===== src/rtl/b_type_branch_unit_pkg.sv =====
// Shared definitions for the B-type branch resolution unit.
package b_type_branch_unit_pkg;

    localparam int XLEN = 32;

    // Sequential fetch step for a 32-bit instruction.
    localparam logic [XLEN-1:0] PC_STEP = 32'd4;

    // Branch condition encodings carried in funct3 (3'b010/011 are unused).
    typedef enum logic [2:0] {
        BEQ  = 3'b000,
        BNE  = 3'b001,
        BLT  = 3'b100,
        BGE  = 3'b101,
        BLTU = 3'b110,
        BGEU = 3'b111
    } b_func;

    // funct3 field of an RV32I instruction word.
    function automatic logic [2:0] funct3_of(input logic [XLEN-1:0] instr);
        return instr[14:12];
    endfunction

endpackage


===== src/rtl/b_type_branch_unit_cmp.sv =====
// Branch condition evaluation: compares rv1/rv2 as selected by funct3.
module b_type_branch_unit_cmp
    import b_type_branch_unit_pkg::*;
(
    input  logic signed [XLEN-1:0] rv1_i,
    input  logic signed [XLEN-1:0] rv2_i,
    input  logic        [2:0]      funct3_i,
    output logic                   taken_o
);

    // Enum view of funct3 so waveforms show the mnemonic.
    b_func func;
    logic  eq;
    logic  lt_s;
    logic  lt_u;

    assign func = b_func'(funct3_i);
    assign eq   = (rv1_i == rv2_i);
    assign lt_s = (rv1_i < rv2_i);
    assign lt_u = ($unsigned(rv1_i) < $unsigned(rv2_i));

    // Select the branch condition; undefined encodings never branch.
    always_comb begin
        taken_o = 1'b0;
        case (func)
            BEQ:     taken_o = eq;
            BNE:     taken_o = !eq;
            BLT:     taken_o = lt_s;
            BGE:     taken_o = !lt_s;
            BLTU:    taken_o = lt_u;
            BGEU:    taken_o = !lt_u;
            default: taken_o = 1'b0;
        endcase
    end

endmodule


===== src/rtl/b_type_branch_unit.sv =====
// Combinational B-type branch resolution: computes the next fetch address.
// clk/reset are part of the shared instruction interface but play no role
// here; the output depends only on the datapath inputs.
module b_type_branch_unit
    import b_type_branch_unit_pkg::*;
(
    input  logic                   clk,
    input  logic                   reset,
    input  logic        [XLEN-1:0] iaddr,
    input  logic        [XLEN-1:0] idata,
    input  logic signed [XLEN-1:0] imm,
    input  logic signed [XLEN-1:0] rv1,
    input  logic signed [XLEN-1:0] rv2,
    output logic        [XLEN-1:0] iaddr_val
);

    logic [2:0]      funct3;
    logic            taken;
    logic [XLEN-1:0] target_pc;
    logic [XLEN-1:0] seq_pc;
    logic            unused_ok;

    assign funct3 = funct3_of(idata);

    // Opcode/register fields and the clock/reset are deliberately ignored.
    assign unused_ok = ^{clk, reset, idata[31:15], idata[11:0]};

    b_type_branch_unit_cmp u_branch_cmp (
        .rv1_i    (rv1),
        .rv2_i    (rv2),
        .funct3_i (funct3),
        .taken_o  (taken)
    );

    // Both adders wrap modulo 2^32; imm is a byte offset used as given.
    assign target_pc = iaddr + imm;
    assign seq_pc    = iaddr + PC_STEP;

    // Next-PC select.
    always_comb begin
        iaddr_val = seq_pc;
        if (taken) begin
            iaddr_val = target_pc;
        end
    end

endmodule


===== config.mk =====
export PLATFORM = asap7
export DESIGN_NAME = b_type_branch_unit
export DESIGN_NICKNAME = d
export VERILOG_FILES = /design/src/rtl/b_type_branch_unit_pkg.sv /design/src/rtl/b_type_branch_unit_cmp.sv /design/src/rtl/b_type_branch_unit.sv
export SDC_FILE = /design/constraint.sdc
export NUM_CORES = 1
export LEC_CHECK = 0
export ABC_CLOCK_PERIOD_IN_PS = 580
export BUFFER_PORTS_ARGS = -buffer_cell BUFx2_ASAP7_75t_R
export CORE_MARGIN = 1
export CORE_UTILIZATION = 53
export CORNER = TC
export DETAILED_ROUTE_END_ITERATION = 8
export PLACE_DENSITY = 0.89
export SYNTH_ARGS = -nofsm -noshare
export SYNTH_HDL_FRONTEND = slang
export SYNTH_SLANG_ARGS = --single-unit

===== constraint.sdc =====
# times in ps, capacitances in fF
create_clock -name vclk -period 580
set_clock_uncertainty 15 [all_clocks]
set_input_delay 0 -clock vclk [all_inputs]
set_output_delay 0 -clock vclk [all_outputs]
set_load 3 [all_outputs]

# Yosys cells after proc, flatten, opt, wreduce, memory -nomap -nowiden

Cells that the tools add are included.

Memory bits (writable): 0
Memory bits (read-only): 0
Memories kept: 0
Latch bits: 0
Word-level logic and storage cells: 16
Bits in registers: 0

Equality and inequality tests: 6
Bitwise gates (word level): 0
Mux-type cells: 2
Order comparisons: 2
Reduce and logical (&&, ||, !) cells: 4
Shifts and indexed selects: 0
Div/mod/pow operators: 0
$mul: 0
$add $sub $neg: 2

Operators by type and width:

| cell                                                            | number |
|---|---|
| 32-bit less-than comparator                                     | 2 |
| 32-bit by 3-bit adder with 32-bit output, second input constant | 1 |
| 32-bit adder                                                    | 1 |
| 32-bit == test                                                  | 1 |
| 32-bit 2-to-1 mux                                               | 1 |
| 3-bit == test, second input constant                            | 4 |
| 1-bit case mux with 6 select lines                              | 1 |
| 3-bit by 1-bit == test with 1-bit output, second input constant | 1 |
| 1-bit logical NOT                                               | 3 |
| 3-bit logical NOT                                               | 1 |

# Longest topological paths before layout

Gate-level depths: netlist of the first run.

Word-level depth: 4
Gate-level depth with buffers: 13
Depth with buffers taken out: 13

# Modules after synthesis

A second synthesis of the first run with hierarchy kept.

Cells, all modules: 596
Area, all modules: 66.047 um^2

By module, submodules not included:

| module                 | area each (um^2) | cells an instance | instances |
|---|---|---|---|
| b_type_branch_unit     | 45.373           | 402               | 1 |
| b_type_branch_unit_cmp | 20.674           | 194               | 1 |

# Least setup slack after synthesis of the first run

Ideal clock, no wire load.

Kind: input port to output port
Start point: input port rv2[29]
End point: output port iaddr_val[4]
Stages: 12
Setup slack: 137.6 ps
Buffers on the path: 2
Data required time: 565.0 ps
Arrival time: 427.4 ps
Cells stage by stage: XNOR2x2 -> AND4x1 -> AND5x1 -> AND5x1 -> AND4x1 -> XNOR2x2 -> OR3x1 -> BUFx2 -> NAND3x1 -> BUFx2 -> AO21x1 -> XNOR2x2

Word-level cells in the longest chain between the ends: 4
Elaborated cells between the ends (all ways): 8
Those cells by class: 2 x order compare; 1 x eq/ne; 2 x mux; 3 x reduce/logical

RTL lines:

| item                                                      | RTL line                                                                                 | source |
|---|---|---|
| from (decl)                                               | b_type_branch_unit.sv:13                                                                 | `input logic signed [XLEN-1:0] rv2,` |
| 32-bit less-than comparator, or another cell as far along | b_type_branch_unit_cmp.sv:20                                                             | `assign lt_u = ($unsigned(rv1_i) < $unsigned(rv2_i));` |
| 1-bit logical NOT, on equally long branches               | b_type_branch_unit_cmp.sv:31, b_type_branch_unit_cmp.sv:27, b_type_branch_unit_cmp.sv:29 |  |
| 1-bit case mux with 6 select lines (*)                    | b_type_branch_unit_cmp.sv:25                                                             | `case (func)` |
| 32-bit 2-to-1 mux (*)                                     | b_type_branch_unit.sv:42                                                                 | `if (taken) begin` |
| to (decl)                                                 | b_type_branch_unit.sv:14                                                                 | `output logic [XLEN-1:0] iaddr_val` |

Every way passes the cells marked *; elsewhere a longest branch is shown, timed or not.

# Worst setup path in the final report of the first run

Start point: input port iaddr[2]
End point: output port iaddr_val[31]

Word-level cells in the longest chain between the ends: 2
Elaborated cells between the ends (all ways): 3
Those cells by class: 2 x add/sub; 1 x mux

RTL lines:

| item                                                                            | RTL line                                           | source |
|---|---|---|
| from (decl)                                                                     | b_type_branch_unit.sv:9                            | `input logic [XLEN-1:0] iaddr,` |
| 32-bit by 3-bit adder with 32-bit output / 32-bit adder (equally long branches) | b_type_branch_unit.sv:37, b_type_branch_unit.sv:36 |  |
| 32-bit 2-to-1 mux (*)                                                           | b_type_branch_unit.sv:42                           |  |

Marked as above.

==> metrics, run 1 <==
GRT overflow=0; DR WL/cell=1.94 microns; Core Box Area=between 100 and 150 sq um; Worst slew margin=77.5%; DR iter-0 viols=75; Worst Tran Pin Value=between 70 and 80 ps; clock buffer count=0; drt drc=0; design area=78.3 sq um; worst vdd ir=~1.2 mV; Synth area leader=XNOR2x2; Pre-Repair DR Iteration Count=3; initial core utilization=54.8%; Max-cap violations=0; Internal=slightly above 0.0001 W; Fin. Hold Viols=0; FFs & Latches=0; Die Wd=13.1 microns; WS Path Type=in -> out; combinational power share=100.0%; Synth top area share=14.9%; first-pass GRT wire length=approximately 2600 microns; CTS Hold Buffers Added=0; adder-cell area share of the yosys netlist=under 10%; final setup vio count=0; sequential share of power=0%; WHS Path Cells=3; RSZ-0062 raised after global routing=false; vias in the first global route=a little under 6k; post-synthesis compound-gate area fraction=28.6%; via count=6042; Ys Warns=1; total area of sequential cells=0 sq um; share of cells above drive strength 1=between 50% and 60%; xor/xnor cell area share of the yosys netlist=27.2%; largest net degree at the start of global routing=27; Net Sw Power=0.0000894 W; final setup TNS=0 ps; Cells after Synth=slightly below 600; Worst Path Required=565 ps; status=finished, final reports clean; Post-Syn Nets=751; critical-path maximum fanout=9; switching part of the total=46.7%; post-route setup slack=81.9 ps; antenna cells=0; worst min path class=in -> out; Post-Layout Cell Count=between 800 and 900; Critical Path Source Type=input pin; Simple-Gate Fraction of Synth Area=28.8%; main combinational cell family by area after synthesis=simple AND/OR/NAND/NOR gates; leakage=60.8 nW; Synth area leaders=XNOR2x2 (15%), XOR2x2 (12%), MAJx2 (8.6%); GRT Overall Usage=a little over a tenth; Post-Syn Area=approximately 66 sq um; Fmax=2010 MHz; Distinct cells, synth=35; vias per cell=7.45; Period minus WS final=498 ps; CP endpoint kind=primary output; power share of the clock group=0%; WL final=1580 microns; setup bufs post-CTS=0; CTS resizes=0; # nets final=896; pwr dens=2450 nW/um^2; Tcrit/Tclk final=85.9%; num rows=40; instance area at placement=slightly below 80 sq um; syn avg cell area=between 0.1 and 0.15 sq um; Top Ports=194; area of the die=172 sq um; GP Congestion=0.552; Hold Crit Endpoint=iaddr_val[31]; die outline height=13.1 microns; dpl hpwl=1390 microns; post-placement setup slack=85.3 ps; Port Buf Inserts=163; Routed Antenna Nets=0; count of final max-slew check failures=0; Cells after DPL=a little over 800; crit path DAT=483 ps; Layout area overhead=19.3%; Hold Startpoint=iaddr[31]; sequential fraction of the synthesis area=0%
cells in the mapped netlist, types with 5 or more instances:
cell type  number
AO21x1         52
AO31x2          9
AO22x1          9
INVx1          53
OA211x2        14
OR2x2          10
AND5x1         12
MAJx2          43
AOI21x1        21
AND2x2         55
XOR2x2         49
AND3x1         31
XNOR2x2        61
AND4x1         36
NOR2x1          5
OAI21x1         7
OA21x2         17
NAND3x1         7
AO32x1          6
BUFx2          23
AO221x1         5
NAND2x1        30
OR3x1          10
metrics by stage:
step	hold WS, ps	power (W)	util (%)
after floorplan	-1.76	0.000144	-
after global placement	32.9	0.000188	65.5
after detailed placement	32.7	0.000191	65.5
after CTS	32.7	0.000192	65.5
after global routing	34.0	0.000199	65.5
final	32.1	0.000192	65.5
per-layer routing:
metal / vias to the layer above / wire length [microns] / track usage, %
M7: - / 0 / 0
M6: 0 / 0 / 0
M5: 0 / 71 / 2.63
M4: 86 / 185 / 3.57
M3: 408 / 780 / 22.5
M2: 3148 / 538 / 21.8
M1: 2400 / - / -
layout make-up:
type	count	area, sq um
fill	643	41.3
inverter	53	2.32
timing repair buffer	168	12.3
multi-input combinational	510	61.3
tap	80	2.33
power groups by stage:
stage / Combinational, W / Sequential [W] / Clock (W)
floorplan: 0.000144 / 0 / 0
finish: 0.000192 / 0 / 0
global route: 0.000199 / 0 / 0
CTS: 0.000192 / 0 / 0
global placement: 0.000188 / 0 / 0
detailed placement: 0.000191 / 0 / 0
critical path, stage by stage:
cell and delay (ps):
BUFx2 27, AND4x1 42, AND4x1 40, AND3x2 38, AND4x1 39, AND4x1 43, AND4x1 47, AND4x1 47
AND4x1 38, AND5x1 44, AO31x2 29, XOR2x1 20, BUFx2 24
cells by family (layout without fill, tap and decap cells):
logic type      after synthesis  in the layout
compound gates              156            156
xor+xnor                    111            111
fa+ha+maj                    44             44
buf+inv                      78            221
simple gates                199            199
worst max path at each step:
| stage | from | end | slack (ps) | cells after the start |
|---|---|---|---|---|
| floorplan | rv2[29] | iaddr_val[4] | 138 | 12 |
| global placement | iaddr[2] | iaddr_val[31] | 88 | 13 |
| detailed placement | iaddr[2] | iaddr_val[31] | 85 | 13 |
| CTS | iaddr[2] | iaddr_val[31] | 85 | 13 |
| global route | iaddr[2] | iaddr_val[31] | 71 | 13 |
| finish | iaddr[2] | iaddr_val[31] | 82 | 13 |
cells in the final DEF, fill, tap and decap left out, drive strengths merged, types with 5 or more instances in the layout:
cell type,Yosys,routed
AOI21,21,21
NAND3,7,7
NOR2,5,5
XNOR2,61,61
AND2,55,55
MAJ,43,43
AO31,9,9
OR2,10,10
AND4,36,36
XOR2,50,50
AND3,32,32
AO21,52,52
AO22,9,9
OA211,14,14
AO32,6,6
BUF,25,168
NAND2,30,30
INV,53,53
AO221,5,5
OR3,10,10
OAI21,7,7
AND5,12,12
OA21,17,17
Note: power is estimated with default switching activity, not from simulation.
==> run 2: changes to the inputs <==
- CORE_UTILIZATION: 53 -> 40
- PLACE_DENSITY: 0.89 -> 0.72
==> metrics, run 2 (synthesis results as in run 1) <==
Core Box Area=162 sq um (was 120 sq um); sequential share of power=0% (about the same); leakage=61.0 nW (was 60.8 nW); WS Path Type=in -> out (unchanged); Fmax=1970 MHz (was 2010 MHz); most frequent cells in the layout=BUFx2 (163), XNOR2x2 (61), AND2x2 (55), INVx1 (53), AO21x1 (52) (unchanged); die outline height=14.8 microns (was 13.1 microns); commonest non-fill, non-tap cell in the layout=BUFx2 (unchanged); switching part of the total=46.1% (was 46.7%); via count=5791 (was 6042); Max-cap violations=0 (unchanged); Critical Path Source Type=input pin (unchanged); total area of sequential cells=0 sq um (unchanged); CP endpoint kind=primary output (unchanged); post-route setup slack=71.8 ps (was 81.9 ps); CTS resizes=0 (unchanged); GRT overflow=0 (unchanged); DR WL/cell=1.78 microns (was 1.94 microns); Layout Utilization=48.7% (was 65.5%); design area=78.7 sq um (was 78.3 sq um); final setup vio count=0 (unchanged); antenna cells=0 (unchanged); Port Buf Inserts=163 (unchanged); Pre-Repair DR Iteration Count=4 (was 3); Period minus WS final=508 ps (was 498 ps); CTS Hold Buffers Added=0 (unchanged); instance area at placement=78.7 sq um (was 78.3 sq um); vias in the first global route=5625 (was 5831); setup bufs post-CTS=0 (unchanged); num rows=47 (was 40); GP Congestion=0.567 (was 0.552); count of final max-slew check failures=0 (unchanged); Layout area overhead=20.1% (was 19.3%); FFs & Latches=0 (unchanged); area of the die=219 sq um (was 172 sq um); GRT Overall Usage=7.92% (was 10.5%); RSZ-0062 raised after global routing=false (unchanged); Net Sw Power=0.0000876 W (was 0.0000894 W); Top Ports=194 (unchanged); Worst slew margin=64.2% (was 77.5%); power share of the clock group=0% (about the same); WL final=1470 microns (was 1580 microns); Worst Tran Pin Value=115 ps (was 71.9 ps); DR iter-0 viols=143 (was 75); drt drc=0 (unchanged); # nets final=896 (unchanged); WHS Path Cells=3 (unchanged); multi-input logic area=61.3 sq um (unchanged); status=finished, final reports clean (unchanged); dpl hpwl=1280 microns (was 1390 microns); Tcrit/Tclk final=87.6% (was 85.9%); share of cells above drive strength 1=59.5% (unchanged); fill count=939 (was 643); critical-path maximum fanout=21 (was 9); Worst Path Required=565 ps (about the same); clock buffer count=0 (unchanged); crit path DAT=493 ps (was 483 ps); worst vdd ir=0.399 mV (was 1.21 mV); post-placement setup slack=71.8 ps (was 85.3 ps); combinational power share=100.0% (about the same); largest net degree at the start of global routing=27 (unchanged); Internal=0.000102 W (about the same); first-pass GRT wire length=2370 microns (was 2560 microns); Routed Antenna Nets=0 (unchanged); Die Wd=14.8 microns (was 13.1 microns); worst min path class=in -> out (unchanged); final setup TNS=0 ps (unchanged); vias per cell=7.02 (was 7.45); pwr dens=2410 nW/um^2 (was 2450 nW/um^2); Fin. Hold Viols=0 (unchanged); initial core utilization=40.5% (was 54.8%)
## run 2: changes by cell type in the layout (fill, tap and decap cells not counted)
| cell | before | now |
|---|---|---|
| BUFx3 | 5 | 4 |
| BUFx6f | 0 | 1 |
## run 2: cell type report
type,count,share of cell area (%)
multi-input cells,510,77.8
well taps,94,3.48
inverters,53,2.94
repair buffers,168,15.7
## run 2: worst paths after layout
path       from            end
max     rv1[29]  iaddr_val[13]
min   iaddr[31]  iaddr_val[31]
## run 2: power by group through the flow
| stage | Combinational [W] | Sequential [W] | Clock [W] |
|---|---|---|---|
| 3_5_place_dp | 0.000190 | 0 | 0 |
| 4_1_cts | 0.000191 | 0 | 0 |
| 6_report | 0.000190 | 0 | 0 |
| 2_1_floorplan | 0.000144 | 0 | 0 |
| 5_1_grt | 0.000198 | 0 | 0 |
| 3_3_place_gp | 0.000190 | 0 | 0 |
## run 2: critical path, cell delays in order
cell and delay, ps:
BUFx2 21, XNOR2x2 33, AND4x1 39, AND5x1 48
AND5x1 55, OAI21x1 16, OA22x2 30, AOI21x1 17
AO21x1 65, NAND3x1 22, BUFx3 41, AO21x1 36
XOR2x2 33, BUFx2 22
## run 2: routing by layer
metal,part of all wire (%),up-vias,GRT usage (%),wire [microns]
M7,0,-,0,0
M6,0,0,0,0
M5,3.3,0,1.08,49
M4,12,66,3.38,172
M3,47,315,16.6,692
M2,38,3010,17.1,556
M1,-,2400,-,-
## run 2: per-stage QoR
stage	cells	hold slack (ps)	total power (W)
after floorplan	588	-1.76	0.000144
after global placement	825	32.0	0.000190
after detailed placement	825	32.2	0.000190
after CTS	825	32.5	0.000191
after global routing	825	33.3	0.000198
final	825	32.3	0.000190
